The PDK used here is IHP SG13G2 with a modified .lib file: the timing, capacitance and power values were changed, while the .lef, .gds and wire RC files are unchanged. All results below are for the modified .lib, and differ from what the original PDK gives.

## config.mk

```make
export PLATFORM = ihp-sg13g2
export DESIGN_NAME = weight_pingpong_ctrl
export DESIGN_NICKNAME = d
export VERILOG_FILES = /design/src/rtl/ndp_buf_pkg.sv /design/src/rtl/ndp_skid_fifo.sv /design/src/rtl/weight_pingpong_ctrl.sv
export SDC_FILE = /design/constraint.sdc
export NUM_CORES = 1
export LEC_CHECK = 0
export BUFFER_PORTS_ARGS = -buffer_cell sg13g2_buf_2
export CELL_PAD_IN_SITES_DETAIL_PLACEMENT = 1
export CELL_PAD_IN_SITES_GLOBAL_PLACEMENT = 1
export CORE_ASPECT_RATIO = 1.4
export CORE_MARGIN = 30
export CORE_UTILIZATION = 39
export DETAILED_ROUTE_END_ITERATION = 6
export LIB_FILES = /design/modified/sg13g2_stdcell_typ_1p20V_25C.lib
export PLACE_DENSITY = 0.76
export SYNTH_ARGS = -nofsm -noshare
export SYNTH_HDL_FRONTEND = slang
export SYNTH_SLANG_ARGS = --single-unit
```

## constraint.sdc

```tcl
create_clock -name clk -period 1.5 [get_ports clk]
set_clock_uncertainty 0.2 [all_clocks]
set_input_delay 0.375 -clock clk [delete_from_list [all_inputs] [get_ports clk]]
set_output_delay 0.375 -clock clk [all_outputs]
set_load 0.05 [all_outputs]
```

## src/rtl/ndp_buf_pkg.sv

```systemverilog
// Shared constants and read-side state type for the NDP weight ping-pong buffer.
package ndp_buf_pkg;

    localparam int NDP_A_WIDTH = 32;
    localparam int NDP_B_WIDTH = 2 * NDP_A_WIDTH;
    localparam int NDP_LINES   = 16;
    localparam int NDP_ADDRA_W = $clog2(4 * NDP_LINES);
    localparam int NDP_ADDRB_W = $clog2(2 * NDP_LINES);

    typedef enum logic {
        R_IDLE   = 1'b0,
        R_STREAM = 1'b1
    } rd_state_t;

endpackage

```

## src/rtl/ndp_skid_fifo.sv

```systemverilog
// Two-entry FIFO holding BRAM read lines (plus last tag) in front of the NDP port.
module ndp_skid_fifo
    import ndp_buf_pkg::*;
#(
    parameter int WIDTH = NDP_B_WIDTH + 1
) (
    input  logic             i_clk,
    input  logic             i_rst_n,
    input  logic             i_push,
    input  logic [WIDTH-1:0] i_data,
    output logic             o_valid,
    input  logic             i_ready,
    output logic [WIDTH-1:0] o_data,
    output logic [1:0]       o_occupancy
);

    logic [WIDTH-1:0] r_mem [2];
    logic             r_wptr;
    logic             r_rptr;
    logic [1:0]       r_count;
    logic             w_pop;
    logic             w_push;

    assign o_valid     = (r_count != 2'd0);
    assign o_occupancy = r_count;
    assign w_pop       = o_valid & i_ready;
    assign w_push      = i_push & ((r_count != 2'd2) | w_pop);
    assign o_data      = o_valid ? r_mem[r_rptr] : '0;

    always_ff @(posedge i_clk) begin
        if (!i_rst_n) begin
            r_wptr  <= 1'b0;
            r_rptr  <= 1'b0;
            r_count <= 2'd0;
        end else begin
            if (w_push) begin
                r_wptr <= ~r_wptr;
            end
            if (w_pop) begin
                r_rptr <= ~r_rptr;
            end
            r_count <= r_count + {1'b0, w_push} - {1'b0, w_pop};
        end
    end

    always_ff @(posedge i_clk) begin
        if (w_push) begin
            r_mem[r_wptr] <= i_data;
        end
    end

endmodule

```

## src/rtl/weight_pingpong_ctrl.sv

```systemverilog
// Packs a 32-bit weight stream into two 64-bit BRAM banks and streams full banks
// out over valid/ready while the other bank fills.
module weight_pingpong_ctrl
    import ndp_buf_pkg::*;
#(
    parameter int A_WIDTH = NDP_A_WIDTH,
    parameter int B_WIDTH = 2 * A_WIDTH,
    parameter int LINES   = NDP_LINES
) (
    input  logic                       clk,
    input  logic                       reset,
    input  logic                       in_valid,
    output logic                       in_ready,
    input  logic [A_WIDTH-1:0]         in_data,
    output logic                       out_valid,
    input  logic                       out_ready,
    output logic [B_WIDTH-1:0]         out_data,
    output logic                       out_last,
    output logic [1:0]                 bank_full,
    output logic                       bram_ena,
    output logic                       bram_wea,
    output logic [$clog2(4*LINES)-1:0] bram_addra,
    output logic [A_WIDTH-1:0]         bram_dina,
    output logic                       bram_enb,
    output logic [$clog2(2*LINES)-1:0] bram_addrb,
    input  logic [B_WIDTH-1:0]         bram_doutb
);

    localparam int WC_W = $clog2(2 * LINES);
    localparam int RC_W = $clog2(LINES);

    logic              r_wr_bank;
    logic [WC_W-1:0]   r_wr_cnt;
    logic [1:0]        r_full;
    rd_state_t         r_state;
    logic              r_rd_bank;
    logic [RC_W-1:0]   r_rd_cnt;
    logic              r_rd_vld_p1;
    logic              r_rd_last_p1;

    logic              w_wr_hs;
    logic              w_wr_wrap;
    logic [1:0]        w_full_set;
    logic [1:0]        w_full_clr;
    logic [1:0]        w_occ;
    logic              w_pop;
    logic              w_rd_credit;
    logic              w_rd_issue;
    logic              w_rd_last;
    logic              w_rd_done;
    logic [B_WIDTH:0]  w_fifo_dout;

    // Write side: the word goes straight to port A on the handshake edge.
    assign in_ready   = ~r_full[r_wr_bank];
    assign w_wr_hs    = reset & in_valid & in_ready;
    assign w_wr_wrap  = w_wr_hs & (r_wr_cnt == WC_W'(2 * LINES - 1));
    assign bram_ena   = w_wr_hs;
    assign bram_wea   = w_wr_hs;
    assign bram_addra = w_wr_hs ? {r_wr_bank, r_wr_cnt} : '0;
    assign bram_dina  = w_wr_hs ? in_data : '0;

    always_ff @(posedge clk) begin
        if (!reset) begin
            r_wr_bank <= 1'b0;
            r_wr_cnt  <= '0;
        end else if (w_wr_hs) begin
            if (w_wr_wrap) begin
                r_wr_cnt  <= '0;
                r_wr_bank <= ~r_wr_bank;
            end else begin
                r_wr_cnt <= r_wr_cnt + WC_W'(1);
            end
        end
    end

    // Writer only sets a non-full bank, reader only clears a full one, so both may land together.
    assign w_full_set = w_wr_wrap ? (r_wr_bank ? 2'b10 : 2'b01) : 2'b00;
    assign w_full_clr = w_rd_done ? (r_rd_bank ? 2'b10 : 2'b01) : 2'b00;
    assign bank_full  = r_full;

    always_ff @(posedge clk) begin
        if (!reset) begin
            r_full <= 2'b00;
        end else begin
            r_full <= (r_full | w_full_set) & ~w_full_clr;
        end
    end

    // Read side, stage p0: issue; a line being popped this cycle already counts as a free slot.
    assign w_pop       = out_valid & out_ready;
    assign w_rd_credit = ({1'b0, w_occ} + {2'b00, r_rd_vld_p1}) < (3'd2 + {2'b00, w_pop});
    assign w_rd_issue  = reset & w_rd_credit & ((r_state == R_STREAM) | r_full[r_rd_bank]);
    assign w_rd_last   = (r_rd_cnt == RC_W'(LINES - 1));
    assign w_rd_done   = w_rd_issue & w_rd_last;
    assign bram_enb    = w_rd_issue;
    assign bram_addrb  = w_rd_issue ? {r_rd_bank, r_rd_cnt} : '0;

    always_ff @(posedge clk) begin
        if (!reset) begin
            r_state      <= R_IDLE;
            r_rd_bank    <= 1'b0;
            r_rd_cnt     <= '0;
            r_rd_vld_p1  <= 1'b0;
            r_rd_last_p1 <= 1'b0;
        end else begin
            r_rd_vld_p1  <= w_rd_issue;
            r_rd_last_p1 <= w_rd_done;
            case (r_state)
                R_IDLE:   if (r_full[r_rd_bank]) r_state <= R_STREAM;
                R_STREAM: r_state <= R_STREAM;
            endcase
            if (w_rd_issue) begin
                if (w_rd_last) begin
                    r_rd_cnt  <= '0;
                    r_rd_bank <= ~r_rd_bank;
                    r_state   <= R_IDLE;
                end else begin
                    r_rd_cnt <= r_rd_cnt + RC_W'(1);
                end
            end
        end
    end

    // Stage p1: BRAM data is valid, captured into the output FIFO at the next edge.
    ndp_skid_fifo #(
        .WIDTH(B_WIDTH + 1)
    ) u_fifo (
        .i_clk       (clk),
        .i_rst_n     (reset),
        .i_push      (r_rd_vld_p1),
        .i_data      ({r_rd_last_p1, bram_doutb}),
        .o_valid     (out_valid),
        .i_ready     (out_ready),
        .o_data      (w_fifo_dout),
        .o_occupancy (w_occ)
    );

    assign out_data = w_fifo_dout[B_WIDTH-1:0];
    assign out_last = w_fifo_dout[B_WIDTH];

endmodule
```

## ihp-sg13g2_excerpts/config.mk

```make
# From ihp-sg13g2/config.mk (excerpt)
# A value set with ?= is a default, which the design's own settings replace.
export DONT_USE_CELLS += \
sg13g2_lgcp_1 \
sg13g2_sighold \
sg13g2_slgcp_1 \
sg13g2_dfrbp_2
export IO_PLACER_V ?= Metal2
export IO_PLACER_H ?= Metal3
export CORE_MARGIN ?= 17.5
export PLACE_DENSITY ?= 0.65
export MIN_ROUTING_LAYER    ?= Metal2
export MAX_ROUTING_LAYER    ?= Metal5
```

## ihp-sg13g2_excerpts/tech.lef

```lef
# From ihp-sg13g2/lef/sg13g2_tech.lef (excerpt)
LAYER Metal2
  TYPE ROUTING ;
  DIRECTION VERTICAL ;
  PITCH 0.48 ;
  WIDTH 0.20 ;
END Metal2
LAYER Metal3
  TYPE ROUTING ;
  DIRECTION HORIZONTAL ;
  PITCH 0.42 ;
  WIDTH 0.20 ;
END Metal3
LAYER Metal4
  TYPE ROUTING ;
  DIRECTION VERTICAL ;
  PITCH 0.48 ;
  WIDTH 0.20 ;
END Metal4
LAYER Metal5
  TYPE ROUTING ;
  DIRECTION HORIZONTAL ;
  PITCH 0.42 ;
  WIDTH 0.20 ;
END Metal5
# From ihp-sg13g2/lef/sg13g2_stdcell.lef (excerpt)
SITE CoreSite
  CLASS CORE ;
  SIZE 0.48 BY 3.78 ;
END CoreSite
```

## ihp-sg13g2_excerpts/setRC.tcl

```tcl
# From ihp-sg13g2/setRC.tcl (excerpt)
# Resistance in kohm and capacitance in pF, per um of wire. Final timing uses extracted values instead.
set_layer_rc -layer Metal2 -resistance 2.53519E-03 -capacitance 1.69121E-04
set_layer_rc -layer Metal3 -resistance 1.54329E-03 -capacitance 1.82832E-04
set_layer_rc -layer Metal4 -resistance 6.31424E-04 -capacitance 1.66454E-04
set_layer_rc -layer Metal5 -resistance 6.84051E-04 -capacitance 8.57431E-05
set_wire_rc -signal -resistance 2.07259E-03 -capacitance 1.73072E-04
set_wire_rc -clock -resistance 2.48603E-03 -capacitance 1.44812E-04
```

## ihp-sg13g2_excerpts/modified/cells.lib

```liberty
/* modified .lib (not the original values) */
/* Excerpt of the modified library that the flow read. It holds, for a selection of cell families,
   the type with the most total area after synthesis of the first run. It also covers part of the
   worst setup path after synthesis of the first run. Some of that path's arcs have their delay
   table, with only the index points near the path's slews and loads. Where several tables fit an
   arc's edges, the slowest sets its delay; tables that set no delay on this path are left out. The
   other tables are samples, cut to their first index points. Everything else is left out. */
/* /design/modified/sg13g2_stdcell_typ_1p20V_25C.lib (modified) */
library (sg13g2_stdcell_typ_1p20V_25C) {
  delay_model : table_lookup;
  capacitive_load_unit (1,pf);
  leakage_power_unit : "1pW";
  time_unit : "1ns";
  voltage_unit : "1V";
  input_threshold_pct_fall : 50;
  input_threshold_pct_rise : 50;
  nom_voltage : 1.2;
  output_threshold_pct_fall : 50;
  output_threshold_pct_rise : 50;
  slew_lower_threshold_pct_fall : 20;
  slew_lower_threshold_pct_rise : 20;
  slew_upper_threshold_pct_fall : 80;
  slew_upper_threshold_pct_rise : 80;
  power_lut_template (POWER_7x7ds1) {
    variable_1 : input_transition_time;
    variable_2 : total_output_net_capacitance;
  }
  lu_table_template (TIMING_DELAY_7x7ds1) {
    variable_1 : input_net_transition;
    variable_2 : total_output_net_capacitance;
  }
  power_lut_template (passive_POWER_7x1ds1) {
    variable_1 : input_transition_time;
  }
  cell (sg13g2_a21oi_1) {
    area : 9.072;
    cell_leakage_power : 227.809;
    pin (Y) {
      direction : "output";
      function : "!((A1*A2)+B1)";
      internal_power () {
        related_pin : "B1";
        rise_power (POWER_7x7ds1) {
          index_1 ("0.0186, 0.0966, 0.174");
          index_2 ("0.001, 0.0234, 0.039");
          values ( \
            "0.00255754, 0.00306783, 0.00302076", \
            "0.00248975, 0.00278401, 0.00283879", \
            "0.00266538, 0.00269671, 0.00276457" \
          );
        }
      }
    }
    pin (A1) {
      direction : "input";
      capacitance : 0.00265225;
    }
    pin (A2) {
      direction : "input";
      capacitance : 0.00268355;
    }
    pin (B1) {
      direction : "input";
      capacitance : 0.0025329;
    }
  }
  cell (sg13g2_a21oi_2) {
    area : 14.5152;
    pin (Y) {
      direction : "output";
      function : "!((A1*A2)+B1)";
      timing () {
        related_pin : "B1";
        timing_sense : negative_unate;
        timing_type : combinational;
        when : "(A1 * !A2)";
        cell_rise (TIMING_DELAY_7x7ds1) {
          index_1 ("0.0186, 0.0966, 0.174");
          index_2 ("0.001, 0.0468, 0.078");
          values ( \
            "0.0602988, 0.265797, 0.401598", \
            "0.0990814, 0.318651, 0.454801", \
            "0.121753, 0.369503, 0.507235" \
          );
        }
      }
    }
    pin (A1) {
      direction : "input";
      capacitance : 0.00511548;
    }
    pin (A2) {
      direction : "input";
      capacitance : 0.00535065;
    }
    pin (B1) {
      direction : "input";
      capacitance : 0.0049633;
    }
  }
  cell (sg13g2_and2_1) {
    area : 9.072;
    cell_leakage_power : 165.132;
    pin (X) {
      direction : "output";
      function : "(A*B)";
      timing () {
        related_pin : "B";
        timing_sense : positive_unate;
        timing_type : combinational;
        cell_rise (TIMING_DELAY_7x7ds1) {
          index_1 ("0.3294, 0.6408, 1.263");
          index_2 ("0.0234, 0.039, 0.0648");
          values ( \
            "0.228884, 0.272945, 0.345397", \
            "0.278746, 0.322335, 0.394705", \
            "0.347132, 0.392433, 0.464718" \
          );
        }
      }
    }
    pin (A) {
      direction : "input";
      capacitance : 0.00200862;
    }
    pin (B) {
      direction : "input";
      capacitance : 0.00200353;
    }
  }
  cell (sg13g2_buf_8) {
    area : 23.5872;
    cell_leakage_power : 1184.5;
    pin (X) {
      direction : "output";
      function : "A";
      timing () {
        related_pin : "A";
        timing_sense : positive_unate;
        timing_type : combinational;
        cell_rise (TIMING_DELAY_7x7ds1) {
          index_1 ("0.0186, 0.0966");
          index_2 ("0.001, 0.1872, 0.312");
          values ( \
            "0.0553117, 0.127424, 0.170852", \
            "0.0927417, 0.166018, 0.209299" \
          );
        }
      }
    }
    pin (A) {
      direction : "input";
      capacitance : 0.00693828;
    }
  }
  cell (sg13g2_dfrbpq_1) {
    area : 48.9888;
    cell_leakage_power : 760.669;
    pin (Q) {
      direction : "output";
      function : "IQ";
      timing () {
        related_pin : "CLK";
        timing_sense : non_unate;
        timing_type : rising_edge;
        cell_rise (TIMING_DELAY_7x7ds1) {
          index_1 ("0.0186, 0.0966");
          index_2 ("0.039, 0.0648, 0.108");
          values ( \
            "0.365523, 0.464704, 0.629672", \
            "0.418325, 0.517011, 0.682088" \
          );
        }
      }
    }
    pin (CLK) {
      direction : "input";
      capacitance : 0.00221574;
      internal_power () {
        rise_power (passive_POWER_7x1ds1) {
          index_1 ("0.0186, 0.0966, 0.174");
          values ( \
            "0.00762229, 0.00735574, 0.00737396" \
          );
        }
      }
    }
    pin (D) {
      direction : "input";
      capacitance : 0.0011357;
    }
    pin (RESET_B) {
      direction : "input";
      capacitance : 0.00406933;
    }
    ff (IQ,IQN) {
      clear : "RESET_B'";
      clocked_on : "CLK";
      next_state : "D";
    }
  }
  cell (sg13g2_inv_1) {
    area : 5.4432;
    cell_leakage_power : 129.157;
    pin (Y) {
      direction : "output";
      function : "!(A)";
      timing () {
        related_pin : "A";
        timing_sense : negative_unate;
        timing_type : combinational;
        cell_rise (TIMING_DELAY_7x7ds1) {
          index_1 ("0.0186, 0.0966, 0.174");
          index_2 ("0.001, 0.0234");
          values ( \
            "0.0252946, 0.104423", \
            "0.0489951, 0.156676", \
            "0.0608349, 0.198067" \
          );
        }
      }
    }
    pin (A) {
      direction : "input";
      capacitance : 0.00318287;
    }
  }
  cell (sg13g2_mux2_1) {
    area : 18.144;
    cell_leakage_power : 554.263;
    pin (X) {
      direction : "output";
      function : "(!S*A0)+(S*A1)";
      timing () {
        related_pin : "A0";
        timing_sense : positive_unate;
        timing_type : combinational;
        cell_rise (TIMING_DELAY_7x7ds1) {
          index_1 ("0.174, 0.3294, 0.6408, 1.263");
          index_2 ("0.001, 0.0234");
          values ( \
            "0.128315, 0.194789", \
            "0.160585, 0.228385", \
            "0.205292, 0.278853", \
            "0.261845, 0.348503" \
          );
        }
      }
      internal_power () {
        related_pin : "S";
        rise_power (POWER_7x7ds1) {
          index_1 ("0.0186, 0.0966, 0.174");
          index_2 ("0.001, 0.0234, 0.039");
          values ( \
            "0.00853216, 0.00888993, 0.00891578", \
            "0.0084463, 0.00878593, 0.00884082", \
            "0.00841698, 0.00869005, 0.00874795" \
          );
        }
      }
    }
    pin (A0) {
      direction : "input";
      capacitance : 0.0025303;
    }
    pin (A1) {
      direction : "input";
      capacitance : 0.002625;
    }
    pin (S) {
      direction : "input";
      capacitance : 0.00459578;
    }
  }
  cell (sg13g2_nand2b_1) {
    area : 9.072;
    cell_leakage_power : 176.207;
    pin (Y) {
      direction : "output";
      function : "!(!A_N*B)";
      timing () {
        related_pin : "A_N";
        timing_sense : positive_unate;
        timing_type : combinational;
        cell_rise (TIMING_DELAY_7x7ds1) {
          index_1 ("0.0186, 0.0966");
          index_2 ("0.001, 0.0234, 0.039");
          values ( \
            "0.0406301, 0.0916991, 0.125646", \
            "0.0666441, 0.118158, 0.152251" \
          );
        }
      }
    }
    pin (A_N) {
      direction : "input";
      capacitance : 0.00170406;
    }
    pin (B) {
      direction : "input";
      capacitance : 0.00229928;
    }
  }
  cell (sg13g2_nor2_1) {
    area : 7.2576;
    cell_leakage_power : 122.727;
    pin (Y) {
      direction : "output";
      function : "!(A+B)";
      timing () {
        related_pin : "A";
        timing_sense : negative_unate;
        timing_type : combinational;
        cell_rise (TIMING_DELAY_7x7ds1) {
          index_1 ("0.0186, 0.0966");
          index_2 ("0.001, 0.0234");
          values ( \
            "0.0348168, 0.143521", \
            "0.0544568, 0.169353" \
          );
        }
      }
    }
    pin (A) {
      direction : "input";
      capacitance : 0.00270621;
    }
    pin (B) {
      direction : "input";
      capacitance : 0.00259796;
    }
  }
  cell (sg13g2_o21ai_1) {
    area : 9.072;
    cell_leakage_power : 187.427;
    pin (Y) {
      direction : "output";
      function : "!((A1+A2)*B1)";
      timing () {
        related_pin : "A2";
        timing_sense : negative_unate;
        timing_type : combinational;
        cell_fall (TIMING_DELAY_7x7ds1) {
          index_1 ("0.0186, 0.0966");
          index_2 ("0.001, 0.0234, 0.039");
          values ( \
            "0.0589836, 0.200509, 0.29679", \
            "0.0938484, 0.253111, 0.350635" \
          );
        }
      }
    }
    pin (A1) {
      direction : "input";
      capacitance : 0.00259609;
    }
    pin (A2) {
      direction : "input";
      capacitance : 0.00257226;
    }
    pin (B1) {
      direction : "input";
      capacitance : 0.00247142;
    }
  }
  cell (sg13g2_or4_1) {
    area : 14.5152;
    cell_leakage_power : 142.725;
    pin (X) {
      direction : "output";
      function : "(A+B+C+D)";
      timing () {
        related_pin : "A";
        timing_sense : positive_unate;
        timing_type : combinational;
        cell_rise (TIMING_DELAY_7x7ds1) {
          index_1 ("0.0186, 0.0966");
          index_2 ("0.001, 0.0234, 0.039");
          values ( \
            "0.083762, 0.170117, 0.224906", \
            "0.137181, 0.223346, 0.278154" \
          );
        }
      }
    }
    pin (A) {
      direction : "input";
      capacitance : 0.00279488;
    }
    pin (B) {
      direction : "input";
      capacitance : 0.00269692;
    }
    pin (C) {
      direction : "input";
      capacitance : 0.00266154;
    }
    pin (D) {
      direction : "input";
      capacitance : 0.00257287;
    }
  }
  cell (sg13g2_tiehi) {
    area : 7.2576;
    cell_leakage_power : 138.197;
    pin (L_HI) {
      direction : "output";
      function : "1";
    }
  }
  cell (sg13g2_xnor2_1) {
    area : 14.5152;
    cell_leakage_power : 338.895;
    pin (Y) {
      direction : "output";
      function : "!(A^B)";
      timing () {
        related_pin : "A";
        timing_sense : non_unate;
        timing_type : combinational;
        cell_rise (TIMING_DELAY_7x7ds1) {
          index_1 ("0.0186, 0.0966");
          index_2 ("0.001, 0.0234, 0.039");
          values ( \
            "0.0495005, 0.169638, 0.251476", \
            "0.0745634, 0.198911, 0.28108" \
          );
        }
      }
    }
    pin (A) {
      direction : "input";
      capacitance : 0.00601532;
    }
    pin (B) {
      direction : "input";
      capacitance : 0.00544449;
    }
  }
}
```

# results with the modified .lib
After elaboration in Yosys (flattened, before gate mapping):

Memories as Yosys holds them, arrays and structs flattened. A register that Yosys moved wholly into a read port is not among the register bits.
Index checks and enable logic that the tools add are counted.

* register bits after elaboration: 20
* bits in writable memories: 130
* input port bits: 100
* output and inout bits: 115
* logic and storage cells: 68
* memories: 1

* add/sub/neg operators: 6
* $lt $le $gt $ge: 3
* eq/ne operators: 3
* multiplexer cells: 22
* bitwise logic cells: 19
* reduce and logical (&&, ||, !) cells: 3

Memory list
* u_fifo.r_mem: words 2, bits a word 65, read ports 1, clocked after Yosys merged registers in 1, wr ports 1, line ndp_skid_fifo.sv:17 `logic [WIDTH-1:0] r_mem [2];`

Operators with widths (count)
* 65-bit two-way mux: 1
* 32-bit two-way mux: 1
* 1-bit two-way mux: 11
* 5-bit two-way mux: 2
* 1-bit bitwise AND: 8
* 2-bit two-way mux: 4
* 6-bit two-way mux: 1
* 1-bit NOT: 6
* 5-bit by 1-bit adder with 5-bit output, second input constant: 1
* 5-bit equality test, second input constant: 1
* 4-bit by 1-bit adder with 4-bit output, second input constant: 1
* 4-bit equality test, second input constant: 1
* 1-bit by 2-bit < comparator with 1-bit output, second input constant: 2
* 4-bit two-way mux: 1
* 2-bit AND reduction: 2
* 2-bit by 1-bit adder with 3-bit output: 1
* 2-bit by 1-bit adder with 3-bit output, first input constant: 1
* 3-bit < comparator: 1
* 2-bit by 1-bit adder with 2-bit output: 1
* 2-bit bitwise AND: 1
* 2-bit inequality test, second input constant: 1
* 2-bit NOT: 1
* 1-bit bitwise OR: 2
* 2-bit bitwise OR: 1
* other kinds (3): 3

Longest topological paths before layout:

Gate-level depths: netlist of the first run.

* word-level depth: 10
* gate-level depth with buffers: 7
* gate-level depth less buffers: 5

Modules after synthesis:

A second synthesis of the first run with hierarchy kept.

* cell total of the unflattened synthesis: 662
* area, all modules: 13615.3 sq um

Modules (own cells, without submodules)
* ndp_skid_fifo: instances 1, cells an instance 531, area each 11724.7 sq um, seq. area each 6613.5 sq um
* weight_pingpong_ctrl: instances 1, cells an instance 131, area each 1890.6 sq um, seq. area each 783.8 sq um

Worst setup path before layout of the first run:

Ideal clock, no wire load.

* path type: register to output
* from: register r_full[0], in the netlist bank_full[0]
* to: output port bram_addrb[1]
* arrival time: 1.468 ns
* setup slack: -0.543 ns
* cell stages (with the launch flop): 5
* buffers on the path: 0
* cells stage by stage: dfrbpq_1 mux2_1 o21ai_1 a21oi_2 and2_1

* longest elaborated chain between the ends: 5

RTL lines
* from (decl): line weight_pingpong_ctrl.sv:34 `logic [1:0] r_full;`
* from (signal assigned): line weight_pingpong_ctrl.sv:85 `r_full <= (r_full | w_full_set) & ~w_full_clr;`
* 1-bit two-way mux (not written as such) (2 in a row): line weight_pingpong_ctrl.sv:92 `assign w_rd_issue = reset & w_rd_credit & ((r_state == R_STREAM) | r_full[r_rd_bank]);`
* 1-bit bitwise OR: line weight_pingpong_ctrl.sv:92
* 1-bit bitwise AND: line weight_pingpong_ctrl.sv:92
* net bram_enb: line weight_pingpong_ctrl.sv:24 `output logic bram_enb,`
* 5-bit two-way mux: line weight_pingpong_ctrl.sv:96 `assign bram_addrb = w_rd_issue ? {r_rd_bank, r_rd_cnt} : '0;`
* to (decl): line weight_pingpong_ctrl.sv:25 `output logic [$clog2(2*LINES)-1:0] bram_addrb,`

The timed path passes the listed nets, and every way through them passes these cells. The select of a mux whose other input is x is not followed.

Worst setup path after layout of the first run:

* from: register r_rd_bank
* to: output port bram_addrb[1]

* longest elaborated chain between the ends: 5

RTL lines
* from (decl): line weight_pingpong_ctrl.sv:36 `logic r_rd_bank;`
* from (signal assigned): line weight_pingpong_ctrl.sv:115 `r_rd_bank <= ~r_rd_bank;`
* 1-bit two-way mux (not written as such) (2 in a row): line weight_pingpong_ctrl.sv:92
* 1-bit bitwise OR: line weight_pingpong_ctrl.sv:92
* 1-bit bitwise AND: line weight_pingpong_ctrl.sv:92
* 5-bit two-way mux: line weight_pingpong_ctrl.sv:96

Every way passes these cells. The select of a mux whose other input is x is not followed.

The excerpt's cells in the synthesized netlist of the first run:

Instances and area
* dfrbpq_1: count 151, total area 7397.3 sq um
* mux2_1: count 138, total area 2503.9 sq um
* a21oi_1: count 68, total area 616.9 sq um
* nand2b_1: count 67, total area 607.8 sq um
* and2_1: count 56, total area 508.0 sq um
* buf_8: count 11, total area 259.5 sq um
* inv_1: count 11, total area 59.9 sq um
* xnor2_1: count 4, total area 58.1 sq um
* o21ai_1: count 5, total area 45.4 sq um
* nor2_1: count 6, total area 43.5 sq um
* a21oi_2: count 1, total area 14.5 sq um
* or4_1: count 1, total area 14.5 sq um
* tiehi: count 1, total area 7.3 sq um
* types not in the excerpt (17): count 137, total area 1148.4 sq um
* all cells: count 657, total area 13285.0 sq um

Slew, load and delay along the worst setup path after synthesis of the first run:

Ideal clock, no wire load.

* path type: register to output
* launch clock arrival: 0.0000 ns

Arcs
* dfrbpq_1: pins CLK->Q, edge in and out rise->rise, input transition 0.0000 ns, fanout 4, output load 0.0574 pF, arc delay 0.4236 ns
* mux2_1: pins A0->X, edge in and out rise->rise, input transition 0.3301 ns, fanout 3, output load 0.0081 pF, arc delay 0.1822 ns
* o21ai_1: pins A2->Y, edge in and out rise->fall, input transition 0.0591 ns, fanout 3, output load 0.0100 pF, arc delay 0.1379 ns
* a21oi_2: pins B1->Y, edge in and out fall->rise, input transition 0.1209 ns, fanout 6, output load 0.0628 pF, arc delay 0.4048 ns
* and2_1: pins B->X, edge in and out rise->rise, input transition 0.4269 ns, fanout 1, output load 0.0500 pF, arc delay 0.3193 ns

* arrival time: 1.4678 ns
* data required time: 0.9250 ns
* setup slack: -0.5428 ns

# results with the modified .lib
==> out/metrics.csv, run 1 <==
metric;value;unit
multi-input logic area;0.005770;mm2
first-pass GRT wire length;54.71;mm
clk buf depth;3;
GRT Overall Usage;0.08328;
final cell count without fillers;1203;
die area;0.06013;mm2
fillcell total;1830;
pins over their fanout limit;1;
share of the synthesized area in the top cell type;0.5568;
DPL Wire Length;26.57;mm
drt pass-1 iters;4;
NumNets Final;1295;
area grow syn2layout;73.87;%
startpoint types;flip-flop;
Crit. End Element;output pin;
status;finished, violations left;
H-tree depth;5;
Syn. warnings;1;
Mapped Area;0.01329;mm2
Max FO, Critical Path;6;
synthesized flop and latch total;151;
Hold Crit Class;input pin to flip-flop;
Worst slew margin;0.9055;
Initial Util;0.3965;
Slew Limit Fails;0;
register area;0.007408;mm2
hold buffers post-CTS;0;
drt drc;0;
chip width;216.0;um
root cell of the clock tree;buf_8;
I/O Buffers;214;
dpl ws;-0.2739;ns
initial antenna violation count;0;
post-route ant nets;0;
highest clock rate;497.7;MHz
I/O pins;215;
VDD IR max;0.02066;V
layout cell share with drive strength beyond 1;0.4364;
power per cell area;358.6;mW/mm2
Wirelength per Cell;32.04;um
FP Rows;57;
Slew @ Worst Pin;0.2369;ns
# setup viols final;113;
Top FF cell, synth;dfrbpq_1;
critical path required time;0.92;ns
Crit Path Class;flip-flop to output pin;
Num Clock Sinks;151;
Clock Latency Late Sink;0.33;ns
synth unique cells;30;
vias per cell;5.119;
Antenna Cells;0;
failing checks;fanout limit, setup timing;
die height;278.4;um
core area;0.03351;mm2
Tmin final;2.009;ns
syn_area_per_cell;20.22;um2
GR Overflow Total;0;
Synth Instances;657;
WL final;38.54;mm
vias in the first global route;6860;
GP Congestion;0.5929;
total number of vias;6158;
CTS tree;done;
Setup WS post-layout;-0.5091;ns
top cells by area, synth;dfrbpq_1 56%, mux2_1 19%, a21oi_1 4.6%;
largest area contributor in the synthesized netlist;dfrbpq_1;
final-report hold violation count;0;
final period utilization;1.339;
CTS buffer count;49;
register area share after synthesis;0.5568;
Reg clk slew, reported paths;0.02;ns
Max-cap violations;0;
Placed Cells;1096;
crit path DAT;1.43;ns
largest net degree at the start of global routing;17;
initial DRC count;240;
Tap Count;0;
Leak;1655;nW
RSZ-0062 raised after global routing;true;
[cells in the final DEF, fill, tap and decap left out, types with 3 or more instances in the layout]
| master | n |
|---|---|
| mux2_1 | 138 |
| dfrbpq_2 | 6 |
| and2_2 | 42 |
| nor2b_1 | 3 |
| dfrbpq_1 | 145 |
| buf_1 | 55 |
| xor2_1 | 3 |
| buf_8 | 208 |
| nand2_1 | 66 |
| tiehi | 151 |
| nor2_2 | 4 |
| buf_2 | 128 |
| buf_4 | 5 |
| buf_16 | 49 |
| inv_1 | 9 |
| nor4_2 | 4 |
| o21ai_1 | 5 |
| nand3_1 | 4 |
| nand2_2 | 6 |
| and2_1 | 14 |
| xnor2_1 | 4 |
| nand2b_1 | 67 |
| a21oi_2 | 68 |
[state kept, by name (all words and copies together), names as in the netlist, named ones only]
register            cells
bank_full               2
r_rd_bank               1
r_rd_cnt                4
r_rd_last_p1            1
r_rd_vld_p1             1
r_state                 1
r_wr_bank               1
r_wr_cnt                5
u_fifo.o_occupancy      2
u_fifo.r_mem          130
u_fifo.r_rptr           1
u_fifo.r_wptr           1
[stage by stage]
step	setup TNS [ns]	hold slack (ns)	util	power, mW	instance area (um2)
6_report	-35.61	0.04548	0.6894	8.284	23100
2_1_floorplan	-4.221	0.1588	-	3.933	14920
4_1_cts	-33.57	0.01399	0.6657	8.293	22310
3_3_place_gp	-30.76	0.1771	0.5130	4.058	17190
5_1_grt	-47.95	0.002515	0.6894	8.556	23100
3_5_place_dp	-33.13	0.1786	0.5130	4.062	17190
[Yosys cell counts (2+ instances only)]
cell / n
dfrbpq_1: 151
mux2_1: 138
nand2_1: 72
a21oi_1: 68
nand2b_1: 67
and2_1: 56
buf_1: 28
buf_8: 11
inv_1: 11
buf_2: 8
nor2_1: 6
o21ai_1: 5
nand3_1: 4
xnor2_1: 4
nor2b_1: 3
nor3_1: 3
nor4_1: 3
xor2_1: 3
a22oi_1: 2
buf_4: 2
nand4_1: 2
nor4_2: 2
[path summary, 6_finish.rpt]
check,from,end,slack [ns],cells after the start
setup / recovery,r_rd_bank$_SDFFE_PN0P_,bram_addrb[1],-0.51,6
hold / removal,bram_doutb[15],u_fifo.r_mem[1][15]$_DFFE_PP_,0.05,2
hold reg to reg,u_fifo.r_mem[0][36]$_DFFE_PP_,u_fifo.r_mem[0][36]$_DFFE_PP_,0.19,1
setup reg to reg,u_fifo.o_occupancy[1]$_SDFF_PN0_,u_fifo.r_mem[1][49]$_DFFE_PP_,0.02,9
[power by group]
group | internal (mW) | switching, mW
Combinational | 0.161 | 0.198
Sequential | 3.77 | 0.00237
Clock | 2.94 | 1.21
Total | 6.87 | 1.41
[per-layer routing]
metal   GRT usage  vias to the layer above  wire length, um
Metal5          0                        -                0
Metal4          0                        0              644
Metal1          -                     3288                -
Metal3     0.1220                       59            15510
Metal2     0.2209                     2811            22390
[area by class of cell]
cell class | count | share of cell area
clock buffer | 59 | 0.06897
inverter | 11 | 0.002749
multi-input combinational | 445 | 0.2498
sequential | 151 | 0.3207
tie | 151 | 0.04744
timing repair buffer | 386 | 0.3103
[worst max-delay path: stages (launching register included)]
cell and delay (ns):
dfrbpq_1 0.25, mux2_1 0.16, buf_1 0.07, o21ai_1 0.23, a21oi_2 0.16, and2_2 0.14
buf_8 0.09
[cells by family after synthesis]
family | synth area share
AND/OR/NAND/NOR | 0.1460
flip-flops | 0.5568
multiplexers | 0.1885
AO/OA/AOI/OAI | 0.05353
buffers and inverters | 0.04698
XOR/XNOR | 0.007648
other | 0.0005463
[what timing repair did]
item	4_1_cts	5_1_grt
endpoints found under the setup margin	229	244
setup buffers	42	23
pin swaps	72	17
gates resized for setup	403	91
Power figures use the tool's default switching activity.
==> inputs of run 2 (changes only) <==
--- a/config.mk
+++ b/config.mk
@@ -9,11 +9,11 @@
 export CELL_PAD_IN_SITES_DETAIL_PLACEMENT = 1
 export CELL_PAD_IN_SITES_GLOBAL_PLACEMENT = 1
 export CORE_ASPECT_RATIO = 1.4
-export CORE_MARGIN = 30
+export CORE_MARGIN = 24
 export CORE_UTILIZATION = 39
 export DETAILED_ROUTE_END_ITERATION = 6
 export LIB_FILES = /design/modified/sg13g2_stdcell_typ_1p20V_25C.lib
-export PLACE_DENSITY = 0.76
+export PLACE_DENSITY = 0.77
 export SYNTH_ARGS = -nofsm -noshare
 export SYNTH_HDL_FRONTEND = slang
 export SYNTH_SLANG_ARGS = --single-unit
# results with the modified .lib
==> run 2 against run 1 <==
The run still ends with fanout limit, setup timing unresolved. Non-clock buffer count grew 14. Global-route usage grew 0.75 points. Combinational power up 2%. Clock-buffer cell count stayed put. Hold slack worse by 0.0090 ns. Fmax grew 3.4%. Wire length grew 10%. Die area shrank 9.6%. Critical path depth grew 1. Via count is 7.0% higher. Clock power is 3% higher.
==> out/metrics.csv, run 2 (same netlist as run 1, synthesis figures left out) <==
metric;value;unit;change
Reg clk slew, reported paths;0.02;ns;about the same
first-pass GRT wire length;54.60;mm;was 54.71 mm
final instance area;0.02393;mm2;was 0.02310 mm2
Num Clock Sinks;151;;unchanged
largest net degree at the start of global routing;17;;unchanged
Tmin final;1.943;ns;was 2.009 ns
GRT Overall Usage;0.09074;;was 0.08328
vias in the first global route;6991;;was 6860
I/O pins;215;;unchanged
commonest non-fill, non-tap cell in the layout;buf_8;;unchanged
cells on worst reg2reg path;14;;was 9
Crit Path Class;flip-flop to output pin;;unchanged
Slew @ Worst Pin;0.1872;ns;was 0.2369 ns
Initial Util;0.3965;;unchanged
root cell of the clock tree;buf_8;;unchanged
Worst slew margin;0.9253;;was 0.9055
total number of vias;6589;;was 6158
highest clock rate;514.7;MHz;was 497.7 MHz
setup slack on the worst flop-to-flop path;-0.36;ns;was 0.02 ns
Crit-path slowest cell;dfrbpq_2;;was dfrbpq_1
failing checks;fanout limit, setup timing;;unchanged
drt drc;0;;unchanged
Hold EP;u_fifo.r_mem[1][1]$_DFFE_PP_;;was u_fifo.r_mem[1][15]$_DFFE_PP_
WL final;42.54;mm;was 38.54 mm
worst path cell trace;buf_1 > mux2_1 > nor2_2 > buf_1 > buf_2 > and2_2 > buf_8;;was mux2_1 > buf_1 > o21ai_1 > a21oi_2 > and2_2 > buf_8
placed inst area;0.01718;mm2;was 0.01719 mm2
VDD IR max;0.007707;V;was 0.02066 V
post-route ant nets;0;;unchanged
Setup WS post-layout;-0.4427;ns;was -0.5091 ns
die area;0.05434;mm2;was 0.06013 mm2
crit path DAT;1.37;ns;was 1.43 ns
DPL Wire Length;24.85;mm;was 26.57 mm
layout cell share with drive strength beyond 1;0.4462;;was 0.4364
Biggest register;u_fifo.r_mem;;unchanged
max reg flops;130;;unchanged
Crit. End Element;output pin;;unchanged
routing usage on Metal3;0.1244;;was 0.1220
CTS buffer count;49;;unchanged
GP Congestion;0.5758;;was 0.5929
clk buf depth;3;;unchanged
Hold Crit Class;input pin to flip-flop;;unchanged
H-tree depth;5;;unchanged
Max-cap violations;0;;unchanged
initial antenna violation count;0;;unchanged
Leak;1572;nW;was 1655 nW
startpoint types;flip-flop;;unchanged
grt Metal4 use;0;;unchanged
CP most frequent cell;buf_1;;
final-report hold violation count;0;;unchanged
Clock Latency Late Sink;0.34;ns;was 0.33 ns
Buf/Inv on CP;4;;was 2
GR peak layer;Metal2;;unchanged
power per cell area;351.2;mW/mm2;was 358.6 mW/mm2
CTS tree;done;;unchanged
critical path required time;0.92;ns;about the same
worst setup path startpoint;bank_full[1]$_SDFF_PN0_;;was r_rd_bank$_SDFFE_PN0P_
status;finished, violations left;;unchanged
vias per cell;5.414;;was 5.119
CP delay by family, top;buffers and inverters;;was compound AO/OA/AOI/OAI gates
Largest regs;u_fifo.r_mem: 130 flops, r_wr_cnt: 5 flops, r_rd_cnt: 4 flops;;unchanged
I/O Buffers;214;;unchanged
final period utilization;1.295;;was 1.339
Hold Crit Start;bram_doutb[1];;was bram_doutb[15]
Antenna Cells;0;;unchanged
chip width;204.0;um;was 216.0 um
RR Endpoint;r_rd_cnt[1]$_SDFFE_PN0P_;;was u_fifo.r_mem[1][49]$_DFFE_PP_
Tap Count;0;;unchanged
FP Rows;57;;unchanged
Max FO, Critical Path;7;;was 6
drt pass-1 iters;6;;was 4
GRT Metal2 Usage;0.2543;;was 0.2209
# setup viols final;121;;was 113
core area;0.03351;mm2;unchanged
initial DRC count;317;;was 240
GR Overflow Total;0;;unchanged
Finished Core Util;0.7140;;was 0.6894
Slew Limit Fails;0;;unchanged
dpl ws;-0.3026;ns;was -0.2739 ns
pins over their fanout limit;1;;unchanged
die height;266.4;um;was 278.4 um
RSZ-0062 raised after global routing;true;;unchanged
hold depth;2;;unchanged
NumNets Final;1309;;was 1295
most frequent cells in the layout;194 x buf_8, 151 x tiehi, 145 x dfrbpq_1;;was 208 x buf_8, 151 x tiehi, 145 x dfrbpq_1
area grow syn2layout;80.10;%;was 73.87%
Wirelength per Cell;34.95;um;was 32.04 um
worst flop-to-flop path startpoint;r_rd_bank$_SDFFE_PN0P_;;was u_fifo.o_occupancy[1]$_SDFF_PN0_
CP max stage delay;0.24;ns;was 0.25 ns
run 2: changes by cell type in the layout (fill, tap and decap cells not counted), sizes merged:
cell | previous run | this run
buf | 445 | 457
dlygate4sd3 | 0 | 2
run 2: layout make-up:
class,count,area (um2)
repair buffers,400,7949
multi-input cells,445,5806
fillers,1779,9582
tie cells,151,1096
inverters,11,74.39
flip-flops and latches,151,7408
clock buffers,59,1593
run 2: worst max path at each step:
stage	endpoint	slack, ns	cells after the start
2_1_floorplan	bram_addrb[1]	-0.39	4
3_3_place_gp	bram_addrb[1]	-0.27	6
3_5_place_dp	bram_addrb[4]	-0.30	6
4_1_cts	bram_addrb[4]	-0.43	5
5_1_grt	bram_addrb[0]	-0.53	6
6_report	bram_dina[17]	-0.44	7
run 2: stage by stage:
| step | setup TNS (ns) | hold WS, ns | cells | total power [mW] |
|---|---|---|---|---|
| 2_1_floorplan | -4.221 | 0.1588 | 807 | 3.933 |
| 6_report | -37.87 | 0.03649 | 1217 | 8.404 |
| 4_1_cts | -35.93 | 0.01763 | 1194 | 8.321 |
| 3_5_place_dp | -32.54 | 0.1783 | 1095 | 4.064 |
| 3_3_place_gp | -30.13 | 0.1767 | 1095 | 4.061 |
| 5_1_grt | -55.09 | 0.002892 | 1217 | 8.648 |
run 2: power breakdown:
part / internal, mW / switching, mW
Combinational: 0.156 / 0.211
Clock: 2.95 / 1.32
Sequential: 3.77 / 0.00291
run 2: routing by layer:
metal,vias up,wire length [um]
Metal3,104,15890
Metal2,3178,26060
Metal5,-,0
Metal1,3307,-
Metal4,0,582
run 2: repair_timing:
| item | 4_1_cts | 5_1_grt |
|---|---|---|
| gates resized for setup | 403 | 153 |
| endpoints found under the setup margin | 229 | 245 |
| hold buffers | 0 | 2 |
| pin swaps | 76 | 33 |
| setup buffers | 42 | 36 |
| endpoints found under the hold margin | 0 | 2 |
